--- config.mk ---
export PLATFORM = asap7
export DESIGN_NAME = muldiv_seq_flat
export DESIGN_NICKNAME = d
export VERILOG_FILES = /design/src/rtl/muldiv_pkg.sv /design/src/rtl/muldiv_seq_if.sv /design/src/rtl/muldiv_datapath.sv /design/src/rtl/muldiv_seq.sv /design/src/flat_wrapper.sv
export SDC_FILE = /design/constraint.sdc
export NUM_CORES = 1
export LEC_CHECK = 0
export BUFFER_PORTS_ARGS = -buffer_cell BUFx2_ASAP7_75t_R
export CAP_MARGIN = 30
export CORE_MARGIN = 1
export CORE_UTILIZATION = 56
export CORNER = WC
export DETAILED_ROUTE_END_ITERATION = 10
export PLACE_DENSITY = 0.76
export SETUP_SLACK_MARGIN = 50.0
export SYNTH_ARGS = -nofsm -noshare
export SYNTH_HDL_FRONTEND = slang
export SYNTH_SLANG_ARGS = --single-unit
--- constraint.sdc ---
# times in ps, capacitances in fF
create_clock -name clk_i -period 1290 [get_ports clk_i]
set_clock_uncertainty 15 [all_clocks]
set_input_delay 0 -clock clk_i [delete_from_list [all_inputs] [get_ports clk_i]]
set_output_delay 0 -clock clk_i [all_outputs]
set_load 0.5 [all_outputs]
--- src/rtl/muldiv_pkg.sv ---
// Shared types and constants for the RV32M multiply/divide sequencer.
package muldiv_pkg;

    localparam int unsigned XLEN = 32;
    localparam int unsigned CntW = $clog2(XLEN);

    typedef enum logic [1:0] {
        StIdle,
        StBusy,
        StDone
    } muldiv_state_e;

    // func3 encodings of the M-extension ops
    localparam logic [2:0] MUL_F3    = 3'b000;
    localparam logic [2:0] MULH_F3   = 3'b001;
    localparam logic [2:0] MULHSU_F3 = 3'b010;
    localparam logic [2:0] MULHU_F3  = 3'b011;
    localparam logic [2:0] DIV_F3    = 3'b100;
    localparam logic [2:0] DIVU_F3   = 3'b101;
    localparam logic [2:0] REM_F3    = 3'b110;
    localparam logic [2:0] REMU_F3   = 3'b111;

    // Quotient returned on divide by zero
    localparam logic [XLEN-1:0] DIV_ZERO_Q          = '1;
    // Most negative dividend; with a divisor of -1 the signed quotient overflows
    localparam logic [XLEN-1:0] SIGNED_OVF_DIVIDEND = {1'b1, {(XLEN-1){1'b0}}};
    localparam logic [XLEN-1:0] SIGNED_OVF_DIVISOR  = '1;

    function automatic logic op_a_signed(logic [2:0] f3);
        return f3 inside {MULH_F3, MULHSU_F3, DIV_F3, REM_F3};
    endfunction

    function automatic logic op_b_signed(logic [2:0] f3);
        return f3 inside {MULH_F3, DIV_F3, REM_F3};
    endfunction

endpackage

--- src/rtl/muldiv_seq_if.sv ---
// Request/response bundle between the execute stage and the mul/div sequencer.
interface muldiv_seq_if;
    import muldiv_pkg::*;

    logic            start_i;
    logic [2:0]      func3_i;
    logic [XLEN-1:0] op_a_i;
    logic [XLEN-1:0] op_b_i;
    logic            flush_i;
    logic            busy_o;
    logic            done_o;
    logic [XLEN-1:0] result_o;

    // Execute-stage side: issues requests, observes stall and result
    modport master (
        output start_i, func3_i, op_a_i, op_b_i, flush_i,
        input  busy_o, done_o, result_o
    );

    // Sequencer side
    modport slave (
        input  start_i, func3_i, op_a_i, op_b_i, flush_i,
        output busy_o, done_o, result_o
    );

endinterface

--- src/rtl/muldiv_datapath.sv ---
// Radix-2 multiply/divide datapath: shared 2*XLEN+1 accumulator, operand
// conditioning at load, one shift/add or shift/subtract per step, and sign
// and special-case correction on finish.
module muldiv_datapath
    import muldiv_pkg::*;
(
    input  logic            clk_i,
    input  logic            rst_i,
    input  logic            load_i,
    input  logic            step_i,
    input  logic            finish_i,
    input  logic [2:0]      func3_i,
    input  logic [XLEN-1:0] op_a_i,
    input  logic [XLEN-1:0] op_b_i,
    output logic [XLEN-1:0] result_o
);

    localparam int unsigned AccW = 2 * XLEN + 1;

    logic [AccW-1:0] acc_q, acc_d;
    logic [XLEN-1:0] mag_b_q;
    logic [XLEN-1:0] op_a_q;
    logic [2:0]      func3_q;
    logic            neg_res_q;
    logic            neg_rem_q;
    logic            b_zero_q;
    logic            ovf_q;
    logic [XLEN-1:0] result_q, result_d;

    logic            sign_a, sign_b;
    logic [XLEN-1:0] mag_a, mag_b;
    logic            ovf;

    // Operand conditioning: sign flags and magnitudes of the incoming request
    always_comb begin
        sign_a = op_a_i[XLEN-1] & op_a_signed(func3_i);
        sign_b = op_b_i[XLEN-1] & op_b_signed(func3_i);
        mag_a  = sign_a ? -op_a_i : op_a_i;
        mag_b  = sign_b ? -op_b_i : op_b_i;
        ovf    = ((func3_i == DIV_F3) || (func3_i == REM_F3)) &&
                 (op_a_i == SIGNED_OVF_DIVIDEND) && (op_b_i == SIGNED_OVF_DIVISOR);
    end

    logic [XLEN:0]   mul_sum;
    logic [XLEN+1:0] div_diff;

    // One iteration: multiply shifts right after a conditional add, divide
    // shifts left and keeps the trial subtract unless it borrowed
    always_comb begin
        mul_sum  = acc_q[AccW-1:XLEN] + {1'b0, (acc_q[0] ? mag_b_q : {XLEN{1'b0}})};
        // acc_q[AccW-1:XLEN-1] is the left-shifted partial remainder, guard bit included
        div_diff = acc_q[AccW-1:XLEN-1] - {2'b00, mag_b_q};
        if (func3_q[2]) begin
            if (div_diff[XLEN+1]) begin
                acc_d = {acc_q[AccW-2:0], 1'b0};
            end else begin
                acc_d = {div_diff[XLEN:0], acc_q[XLEN-2:0], 1'b1};
            end
        end else begin
            acc_d = {1'b0, mul_sum, acc_q[XLEN-1:1]};
        end
    end

    logic [2*XLEN-1:0] prod, prod_fix;
    logic [XLEN-1:0]   quo_fix, rem_fix;

    // Final result selection with sign correction and special cases
    always_comb begin
        prod     = acc_q[2*XLEN-1:0];
        prod_fix = neg_res_q ? -prod : prod;
        quo_fix  = neg_res_q ? -acc_q[XLEN-1:0] : acc_q[XLEN-1:0];
        rem_fix  = neg_rem_q ? -acc_q[2*XLEN-1:XLEN] : acc_q[2*XLEN-1:XLEN];
        result_d = result_q;
        case (func3_q)
            MUL_F3: begin
                result_d = prod_fix[XLEN-1:0];
            end
            MULH_F3, MULHSU_F3, MULHU_F3: begin
                result_d = prod_fix[2*XLEN-1:XLEN];
            end
            DIV_F3, DIVU_F3: begin
                if (b_zero_q) begin
                    result_d = DIV_ZERO_Q;
                end else if (ovf_q) begin
                    result_d = SIGNED_OVF_DIVIDEND;
                end else begin
                    result_d = quo_fix;
                end
            end
            default: begin
                if (b_zero_q) begin
                    result_d = op_a_q;
                end else if (ovf_q) begin
                    result_d = '0;
                end else begin
                    result_d = rem_fix;
                end
            end
        endcase
    end

    // Operand latch and accumulator update
    always_ff @(posedge clk_i) begin
        if (rst_i) begin
            acc_q     <= '0;
            mag_b_q   <= '0;
            op_a_q    <= '0;
            func3_q   <= MUL_F3;
            neg_res_q <= 1'b0;
            neg_rem_q <= 1'b0;
            b_zero_q  <= 1'b0;
            ovf_q     <= 1'b0;
        end else if (load_i) begin
            // Both multiply and divide start with |op_a| in the low half
            acc_q     <= {{(XLEN+1){1'b0}}, mag_a};
            mag_b_q   <= mag_b;
            op_a_q    <= op_a_i;
            func3_q   <= func3_i;
            neg_res_q <= sign_a ^ sign_b;
            neg_rem_q <= sign_a;
            b_zero_q  <= (op_b_i == '0);
            ovf_q     <= ovf;
        end else if (step_i) begin
            acc_q     <= acc_d;
        end
    end

    // Result register, only written on the finishing edge so flush keeps it
    always_ff @(posedge clk_i) begin
        if (rst_i) begin
            result_q <= '0;
        end else if (finish_i) begin
            result_q <= result_d;
        end
    end

    assign result_o = result_q;

endmodule

--- src/rtl/muldiv_seq.sv ---
// Iterative RV32M multiply/divide sequencer: IDLE/BUSY/DONE control around
// muldiv_datapath, fixed XLEN+1 cycle latency, flush aborts without done.
module muldiv_seq
    import muldiv_pkg::*;
(
    input logic         clk_i,
    input logic         rst_i,
    muldiv_seq_if.slave bus
);

    muldiv_state_e   state_q, state_d;
    logic [CntW-1:0] cnt_q;
    logic            last_q;
    logic            load, step, finish;
    logic            busy, done;

    // State register
    always_ff @(posedge clk_i) begin
        if (rst_i) begin
            state_q <= StIdle;
        end else begin
            state_q <= state_d;
        end
    end

    // Iteration counter; last_q marks that all XLEN steps are done and the
    // next BUSY cycle is the correction/finish cycle
    always_ff @(posedge clk_i) begin
        if (rst_i) begin
            cnt_q  <= '0;
            last_q <= 1'b0;
        end else if (load) begin
            cnt_q  <= CntW'(XLEN - 1);
            last_q <= 1'b0;
        end else if (step) begin
            if (cnt_q == '0) begin
                last_q <= 1'b1;
            end else begin
                cnt_q <= cnt_q - 1'b1;
            end
        end
    end

    // Next-state logic; flush wins over everything
    always_comb begin
        state_d = state_q;
        if (bus.flush_i) begin
            state_d = StIdle;
        end else begin
            unique case (state_q)
                StIdle:  if (bus.start_i) state_d = StBusy;
                StBusy:  if (last_q) state_d = StDone;
                StDone:  state_d = StIdle;
                default: state_d = StIdle;
            endcase
        end
    end

    // Datapath strobes and status outputs
    always_comb begin
        load   = 1'b0;
        step   = 1'b0;
        finish = 1'b0;
        busy   = (state_q != StIdle);
        done   = (state_q == StDone);
        if (!bus.flush_i) begin
            load   = (state_q == StIdle) && bus.start_i;
            step   = (state_q == StBusy) && !last_q;
            finish = (state_q == StBusy) && last_q;
        end
    end

    muldiv_datapath u_datapath (
        .clk_i    (clk_i),
        .rst_i    (rst_i),
        .load_i   (load),
        .step_i   (step),
        .finish_i (finish),
        .func3_i  (bus.func3_i),
        .op_a_i   (bus.op_a_i),
        .op_b_i   (bus.op_b_i),
        .result_o (bus.result_o)
    );

    assign bus.busy_o = busy;
    assign bus.done_o = done;

endmodule

--- src/flat_wrapper.sv ---
// flat-port wrapper written by rule: the top's interface ports become plain ports
module muldiv_seq_flat import muldiv_pkg::*;
  (clk_i, rst_i, bus_start_i, bus_func3_i, bus_op_a_i, bus_op_b_i, bus_flush_i, bus_busy_o, bus_done_o, bus_result_o);
  muldiv_seq_if bus_i ();
  input logic clk_i;
  input logic rst_i;
  input wire logic [$bits(bus_i.start_i)-1:0] bus_start_i;
  input wire logic [$bits(bus_i.func3_i)-1:0] bus_func3_i;
  input wire logic [$bits(bus_i.op_a_i)-1:0] bus_op_a_i;
  input wire logic [$bits(bus_i.op_b_i)-1:0] bus_op_b_i;
  input wire logic [$bits(bus_i.flush_i)-1:0] bus_flush_i;
  output wire logic [$bits(bus_i.busy_o)-1:0] bus_busy_o;
  output wire logic [$bits(bus_i.done_o)-1:0] bus_done_o;
  output wire logic [$bits(bus_i.result_o)-1:0] bus_result_o;
  assign bus_i.start_i = bus_start_i;
  assign bus_i.func3_i = bus_func3_i;
  assign bus_i.op_a_i = bus_op_a_i;
  assign bus_i.op_b_i = bus_op_b_i;
  assign bus_i.flush_i = bus_flush_i;
  assign bus_busy_o = bus_i.busy_o;
  assign bus_done_o = bus_i.done_o;
  assign bus_result_o = bus_i.result_o;
  muldiv_seq u_core (.clk_i(clk_i), .rst_i(rst_i), .bus(bus_i));
endmodule
==> metrics.md, run 1 <==
| Metric | Value |
|---|---|
| Largest net degree at the start of global routing | `79` |
| Die footprint | `605 um^2` |
| Outcome | `finished clean` |
| GRT overflow | `0` |
| DRC | `0` |
| Clk slew on worst S/H paths | `23 ps` |
| Max Fclk | `979 MHz` |
| Num CTS Buffers | `17` |
| Top-area cell type share of the netlist area | `0.180` |
| Crit path DAT | `1102 ps` |
| CP peak stage delay | `175 ps` |
| Largest cells by area after synthesis | `DFFHQNx1 (18%), XNOR2x2 (13%), AO21x1 (7.0%)` |
| Setup_tns | `0 ps` |
| Fin crit period | `1021 ps` |
| Crit path max-delay family | `simple AND/OR/NAND/NOR gates` |
| Port bufs | `104` |
| Commonest cells in the netlist | `BUFx2 (272), XNOR2x2 (233), AO21x1 (229)` |
| LEAKAGE | `4240 nW` |
| Crit Path Category | `reg -> reg` |
| Sequential share of the synthesized area | `0.180` |
| Top_reg_cell synth | `DFFHQNx1` |
| Fin nets | `2649` |
| CTS hold repair buffers | `270` |
| Yosys warns | `1` |
| CP startpoint kind | `flop` |
| Critical Path End Type | `flop` |
| Slew HR | `0.134` |
| Max Root-Sink Buffers | `2` |
| Pwr Total | `0.000502 W` |
| Power density cells | `1630 nW/um^2` |
| Setup-failing EPs final | `0` |
| Max Cap Viol | `0` |
| Die X | `24.6 um` |
| Share of post-route cells with drive strength above 1 | `0.522` |
| Root buffer cell | `BUFx8` |
| Post CTS Setup Buffer Count | `0` |
| Mapped Area | `286 um^2` |
| Dpl cell area | `281 um^2` |
| Synthesis-to-finish area growth | `8.06%` |
| Required time of the critical path | `1370 ps` |
| Final period util | `0.792` |
| CP Max Fanout | `19` |
| DR vias/cell | `8.99` |
| Number of global-route vias before repair | `21400` |
| Synthesized flop and latch total | `176` |
| Mapped Avg Cell Area | `0.118 um^2` |
| Clock sinks | `176` |
| Fillers | `2535` |
| Min Hold Slack | `1.34 ps` |
| Top cell type by total area after synthesis | `DFFHQNx1` |
| Post-synth ARST share | `0` |
| Post-route cell area | `309 um^2` |
| CORE AREA | `505 um^2` |
| Clock Latency Late Sink | `131 ps` |
| ANT cells | `0` |
| RSZ-0062 raised after global routing | `false` |
| Cells after DPL | `2452` |
| Row count | `83` |
| Sequence of cells on the critical path | `INVx1 -> OA211x2 -> OA21x2 -> OA21x2 -> OAI21x1 -> AND5x1 -> NOR2x1 -> OA21x2 -> OR3x1 -> AOI221x1` |
| Initial DRC Count | `742` |
| Crit path top cell by count | `OA21x2` |
| Worst-Margin Slew | `277 ps` |
| Worst hold path type | `in -> reg` |
| DIE HEIGHT | `24.6 um` |
| Syn Nets | `2505` |
| H-tree depth | `4` |
| Syn Inst Count | `2432` |
| Leading cell type by number of instances after synthesis | `BUFx2` |
| TritonCTS clock tree | `built` |
| Starting Density | `0.567` |
| Hold Fails Final Rpt | `0` |
| Routed vias | `24800` |
| Detailed placer's ending HPWL | `5960 um` |
| Routed WL per cell | `2.99 um` |
| Final Non-Filler Cells | `2755` |
| 1st-pass router iterations | `4` |
| Io pins | `105` |
| Peak supply drop | `0.000936 V` |
| Slew Viols, Final | `0` |
| First-pass GRT wire length | `12100 um` |
| Routed Wire Length | `8230 um` |
| DRT antenna net count | `0` |
| Resize count post-CTS | `0` |
| Routability Congestion | `0.676` |
| CP Buf/Inv Count | `1` |
| Synth cell types | `37` |
| Slowest stage cell on the critical path | `NOR2x1` |
| Global Route Usage Sum | `0.159` |
[metrics by stage]
step | worst slack [ps] | utilization
after floorplan | 380 | -
after detailed placement | 305 | 0.556
after global routing | 253 | 0.612
after global placement | 317 | 0.556
final | 269 | 0.612
after CTS | 297 | 0.612
[logic make-up after synthesis]
| logic type | count (synthesis) | synth area share |
|---|---|---|
| compound gates | 799 | 0.319 |
| xor+xnor | 289 | 0.162 |
| fa+ha+maj | 39 | 0.0184 |
| buf+inv | 404 | 0.0895 |
| flops | 176 | 0.180 |
| simple gates | 725 | 0.231 |
[worst reg2reg max path, stage by stage, from the launching register on]
cell      delay [ps]
DFFHQNx1         169
INVx1            117
OA211x2           98
OA21x2            41
OA21x2            42
OAI21x1           31
AND5x1           166
NOR2x1           176
OA21x2            70
OR3x1             47
AOI221x1          24
[area by class of cell]
| cell class | count | area, um^2 | area share |
|---|---|---|---|
| multi-input combinational | 1852 | 209 | 0.676 |
| clock buffer | 27 | 7.71 | 0.0250 |
| clock inverter | 5 | 0.962 | 0.00311 |
| timing repair buffer | 397 | 29.2 | 0.0944 |
| tap | 166 | 4.84 | 0.0157 |
| inverter | 132 | 5.83 | 0.0189 |
| sequential | 176 | 51.4 | 0.166 |
[registers in the layout (all words and copies together), names as in the netlist]
| register | cells |
|---|---|
| u_core.u_datapath.result_o | 32 |
| u_core.u_datapath.ovf_q | 1 |
| u_core.u_datapath.neg_rem_q | 1 |
| u_core.cnt_q | 5 |
| u_core.u_datapath.acc_q | 65 |
| u_core.u_datapath.neg_res_q | 1 |
| u_core.u_datapath.b_zero_q | 1 |
| u_core.state_q | 2 |
| u_core.u_datapath.func3_q | 3 |
| u_core.u_datapath.mag_b_q | 32 |
| u_core.last_q | 1 |
| u_core.u_datapath.op_a_q | 32 |
[metal layers]
metal	up-vias	track usage	wire length, um
M3	2342	0.314	3890
M7	-	0	1
M1	8816	-	-
M5	8	0.0399	267
M2	13400	0.365	2790
M4	230	0.0582	1280
M6	2	0	2
[power breakdown]
| group | total, W | internal (W) | leakage (nW) | switching, W |
|---|---|---|---|---|
| Combinational | 0.000188 | 0.000101 | 3590 | 0.0000838 |
| Clock | 0.000162 | 0.000103 | 176 | 0.0000586 |
| Sequential | 0.000153 | 0.000136 | 471 | 0.0000156 |
[cell usage in the layout, fill, tap and decap left out, types with 18 or more instances in the layout]
cell	netlist	final
OAI21x1	70	70
MAJx2	37	37
AO221x1	53	53
AO22x1	18	18
OA21x2	163	163
AND2x2	185	185
AO32x1	22	22
AOI21x1	34	34
DFFHQNx1	176	171
OA211x2	138	138
NOR2x1	75	75
XNOR2x2	233	233
OR2x2	64	64
NAND2x1	121	121
INVx1	132	130
BUFx2	272	394
OR3x1	70	70
XOR2x2	56	56
AND3x1	101	101
AO21x1	229	229
AND4x1	56	56
OR4x1	18	18
[worst paths after layout]
check | startpoint | to | slack [ps] | depth (start not counted)
setup / recovery | u_core.u_datapath.acc_q[47]$_SDFFE_PP0P_ | u_core.u_datapath.acc_q[51]$_SDFFE_PP0P_ | 269 | 10
hold / removal | bus_op_b_i[16] | u_core.u_datapath.mag_b_q[16]$_SDFFE_PP0P_ | 1 | 5
setup reg to reg | u_core.u_datapath.acc_q[47]$_SDFFE_PP0P_ | u_core.u_datapath.acc_q[51]$_SDFFE_PP0P_ | 269 | 10
hold reg to reg | u_core.u_datapath.ovf_q$_SDFFE_PP0P_ | u_core.u_datapath.ovf_q$_SDFFE_PP0P_ | 82 | 1
No activity file was read; power rests on OpenSTA's default activity.
==> run 2, diff against run 1 <==
Settings changed: PLACE_DENSITY 0.76 to 0.79.
Clock period 1290 ps to 930 ps, I/O delays scaled along.
==> metrics.md, run 2 (synthesized netlist as in run 1, its figures left out) <==
| Metric | Value |
|---|---|
| TritonCTS clock tree | `built` |
| Global Route Usage Sum | `0.160` |
| Max Fclk | `1180 MHz` |
| Crit Path Category | `reg -> reg` |
| Worst hold path startpoint | `bus_op_b_i[29]` |
| Routed WL per cell | `2.94 um` |
| CORE AREA | `505 um^2` |
| Die X | `24.6 um` |
| Io pins | `105` |
| Initial DRC Count | `833` |
| Slew Viols, Final | `0` |
| DRC | `0` |
| Cells after DPL | `2501` |
| Starting Density | `0.567` |
| Critical Path End Type | `flop` |
| CP Max Fanout | `47` |
| Most frequent cells in the layout | `BUFx2 (435), XNOR2x2 (233), AO21x1 (229), AND2x2 (185), DFFHQNx1 (171)` |
| Outcome | `finished clean` |
| Reg2reg start | `u_core.u_datapath.acc_q[0]$_SDFFE_PP0P_` |
| First-pass GRT wire length | `12100 um` |
| Largest net degree at the start of global routing | `76` |
| Fin crit period | `845 ps` |
| Max Root-Sink Buffers | `2` |
| Dpl cell area | `284 um^2` |
| Hold Fails Final Rpt | `0` |
| Required time of the critical path | `1027 ps` |
| Routability Congestion | `0.664` |
| Clk slew on worst S/H paths | `22 ps` |
| Detailed placer's ending HPWL | `6010 um` |
| 1st-pass router iterations | `5` |
| DR vias/cell | `8.89` |
| Routed Wire Length | `8240 um` |
| Fillers | `2445` |
| Synthesis-to-finish area growth | `9.47%` |
| Port bufs | `104` |
| Final period util | `0.908` |
| Fin nets | `2697` |
| Routed vias | `24900` |
| Number of global-route vias before repair | `21500` |
| Crit path DAT | `942 ps` |
| RSZ-0062 raised after global routing | `false` |
| Worst Setup SP | `u_core.u_datapath.acc_q[0]$_SDFFE_PP0P_` |
| Worst hold path type | `in -> reg` |
| Slew HR | `0.258` |
| Reg area | `51.4 um^2` |
| Die footprint | `605 um^2` |
| Power density cells | `2150 nW/um^2` |
| Setup-failing EPs final | `0` |
| Multi-input logic area | `209 um^2` |
| Share of post-route cells with drive strength above 1 | `0.531` |
| Pwr Total | `0.000674 W` |
| ANT cells | `0` |
| Post-route cell area | `313 um^2` |
| DRT antenna net count | `0` |
| Row count | `83` |
| H-tree depth | `4` |
| GRT overflow | `0` |
| Worst setup margin | `85.2 ps` |
| Max Cap Viol | `0` |
| LEAKAGE | `4300 nW` |
| Pre-CTS WS | `81.4 ps` |
| Root buffer cell | `BUFx8` |
| Num CTS Buffers | `17` |
| Max reg flops | `65` |
| CP startpoint kind | `flop` |
| Final Non-Filler Cells | `2803` |
| DIE HEIGHT | `24.6 um` |
| Clock sinks | `176` |
| Clock Latency Late Sink | `127 ps` |
| Most common cell after layout, fill and taps aside | `BUFx2` |
| Peak supply drop | `0.00139 V` |
| Biggest register | `u_core.u_datapath.acc_q` |
| Setup_tns | `0 ps` |
| Worst-Margin Slew | `237 ps` |
## run 2: changes by cell type in the layout (fill, tap and decap cells not counted), moves of 3 or more
cell       delta
BUFx24        -4
BUFx2        +41
CKINVDCx8     +3
BUFx3         +3
## run 2: what timing repair did
action / CTS / global route
endpoints found under the setup margin: 0 / 1
resized for setup: 0 / 1
hold endpoints to repair: 105 / 0
setup buffers: 0 / 0
hold buffers: 270 / 0
## run 2: worst max-delay path, cell delays in order, from the launching register on
cell      delay, ps
DFFHQNx3        120
BUFx6f           55
BUFx5           113
NOR2x1           37
XNOR2x2          67
NAND2x1          21
OAI22x1          29
OR3x1            58
AOI221x1         49
OR2x2            49
XNOR2x2          54
AO221x1          47
OA211x2          49
## run 2: power breakdown
group          internal (W)  switching [W]
combinational      0.000141       0.000120
clock              0.000109      0.0000929
sequential         0.000189      0.0000177
total              0.000439       0.000231
## run 2: final cells by class
class	count	share of cell area
flip-flops and latches	176	0.164
clock buffers	18	0.0173
well taps	166	0.0155
inverters	132	0.0186
clock inverters	14	0.0116
multi-input cells	1852	0.668
repair buffers	445	0.105
## run 2: metal layers
layer,track usage,wire length (um),vias to the layer above
M5,0.0380,268,31
M3,0.312,3820,2601
M6,0,34,3
M4,0.0579,1480,277
M2,0.370,2620,13100
M7,0.000827,5,-
M1,-,-,8911
## run 2: path summary, 6_finish.rpt
path	to	slack, ps	cells after the start
setup / recovery	u_core.u_datapath.acc_q[55]$_SDFFE_PP0P_	85	12
hold / removal	u_core.u_datapath.mag_b_q[29]$_SDFFE_PP0P_	4	5
setup reg to reg	u_core.u_datapath.acc_q[55]$_SDFFE_PP0P_	85	12
hold reg to reg	u_core.u_datapath.ovf_q$_SDFFE_PP0P_	81	1
## run 2: stage by stage
step           utilization  hold WS, ps
5_1_grt              0.620         1.76
3_3_place_gp         0.563         20.4
3_5_place_dp         0.563         21.7
2_1_floorplan            -        -21.8
6_report             0.620         3.99
4_1_cts              0.620        0.151
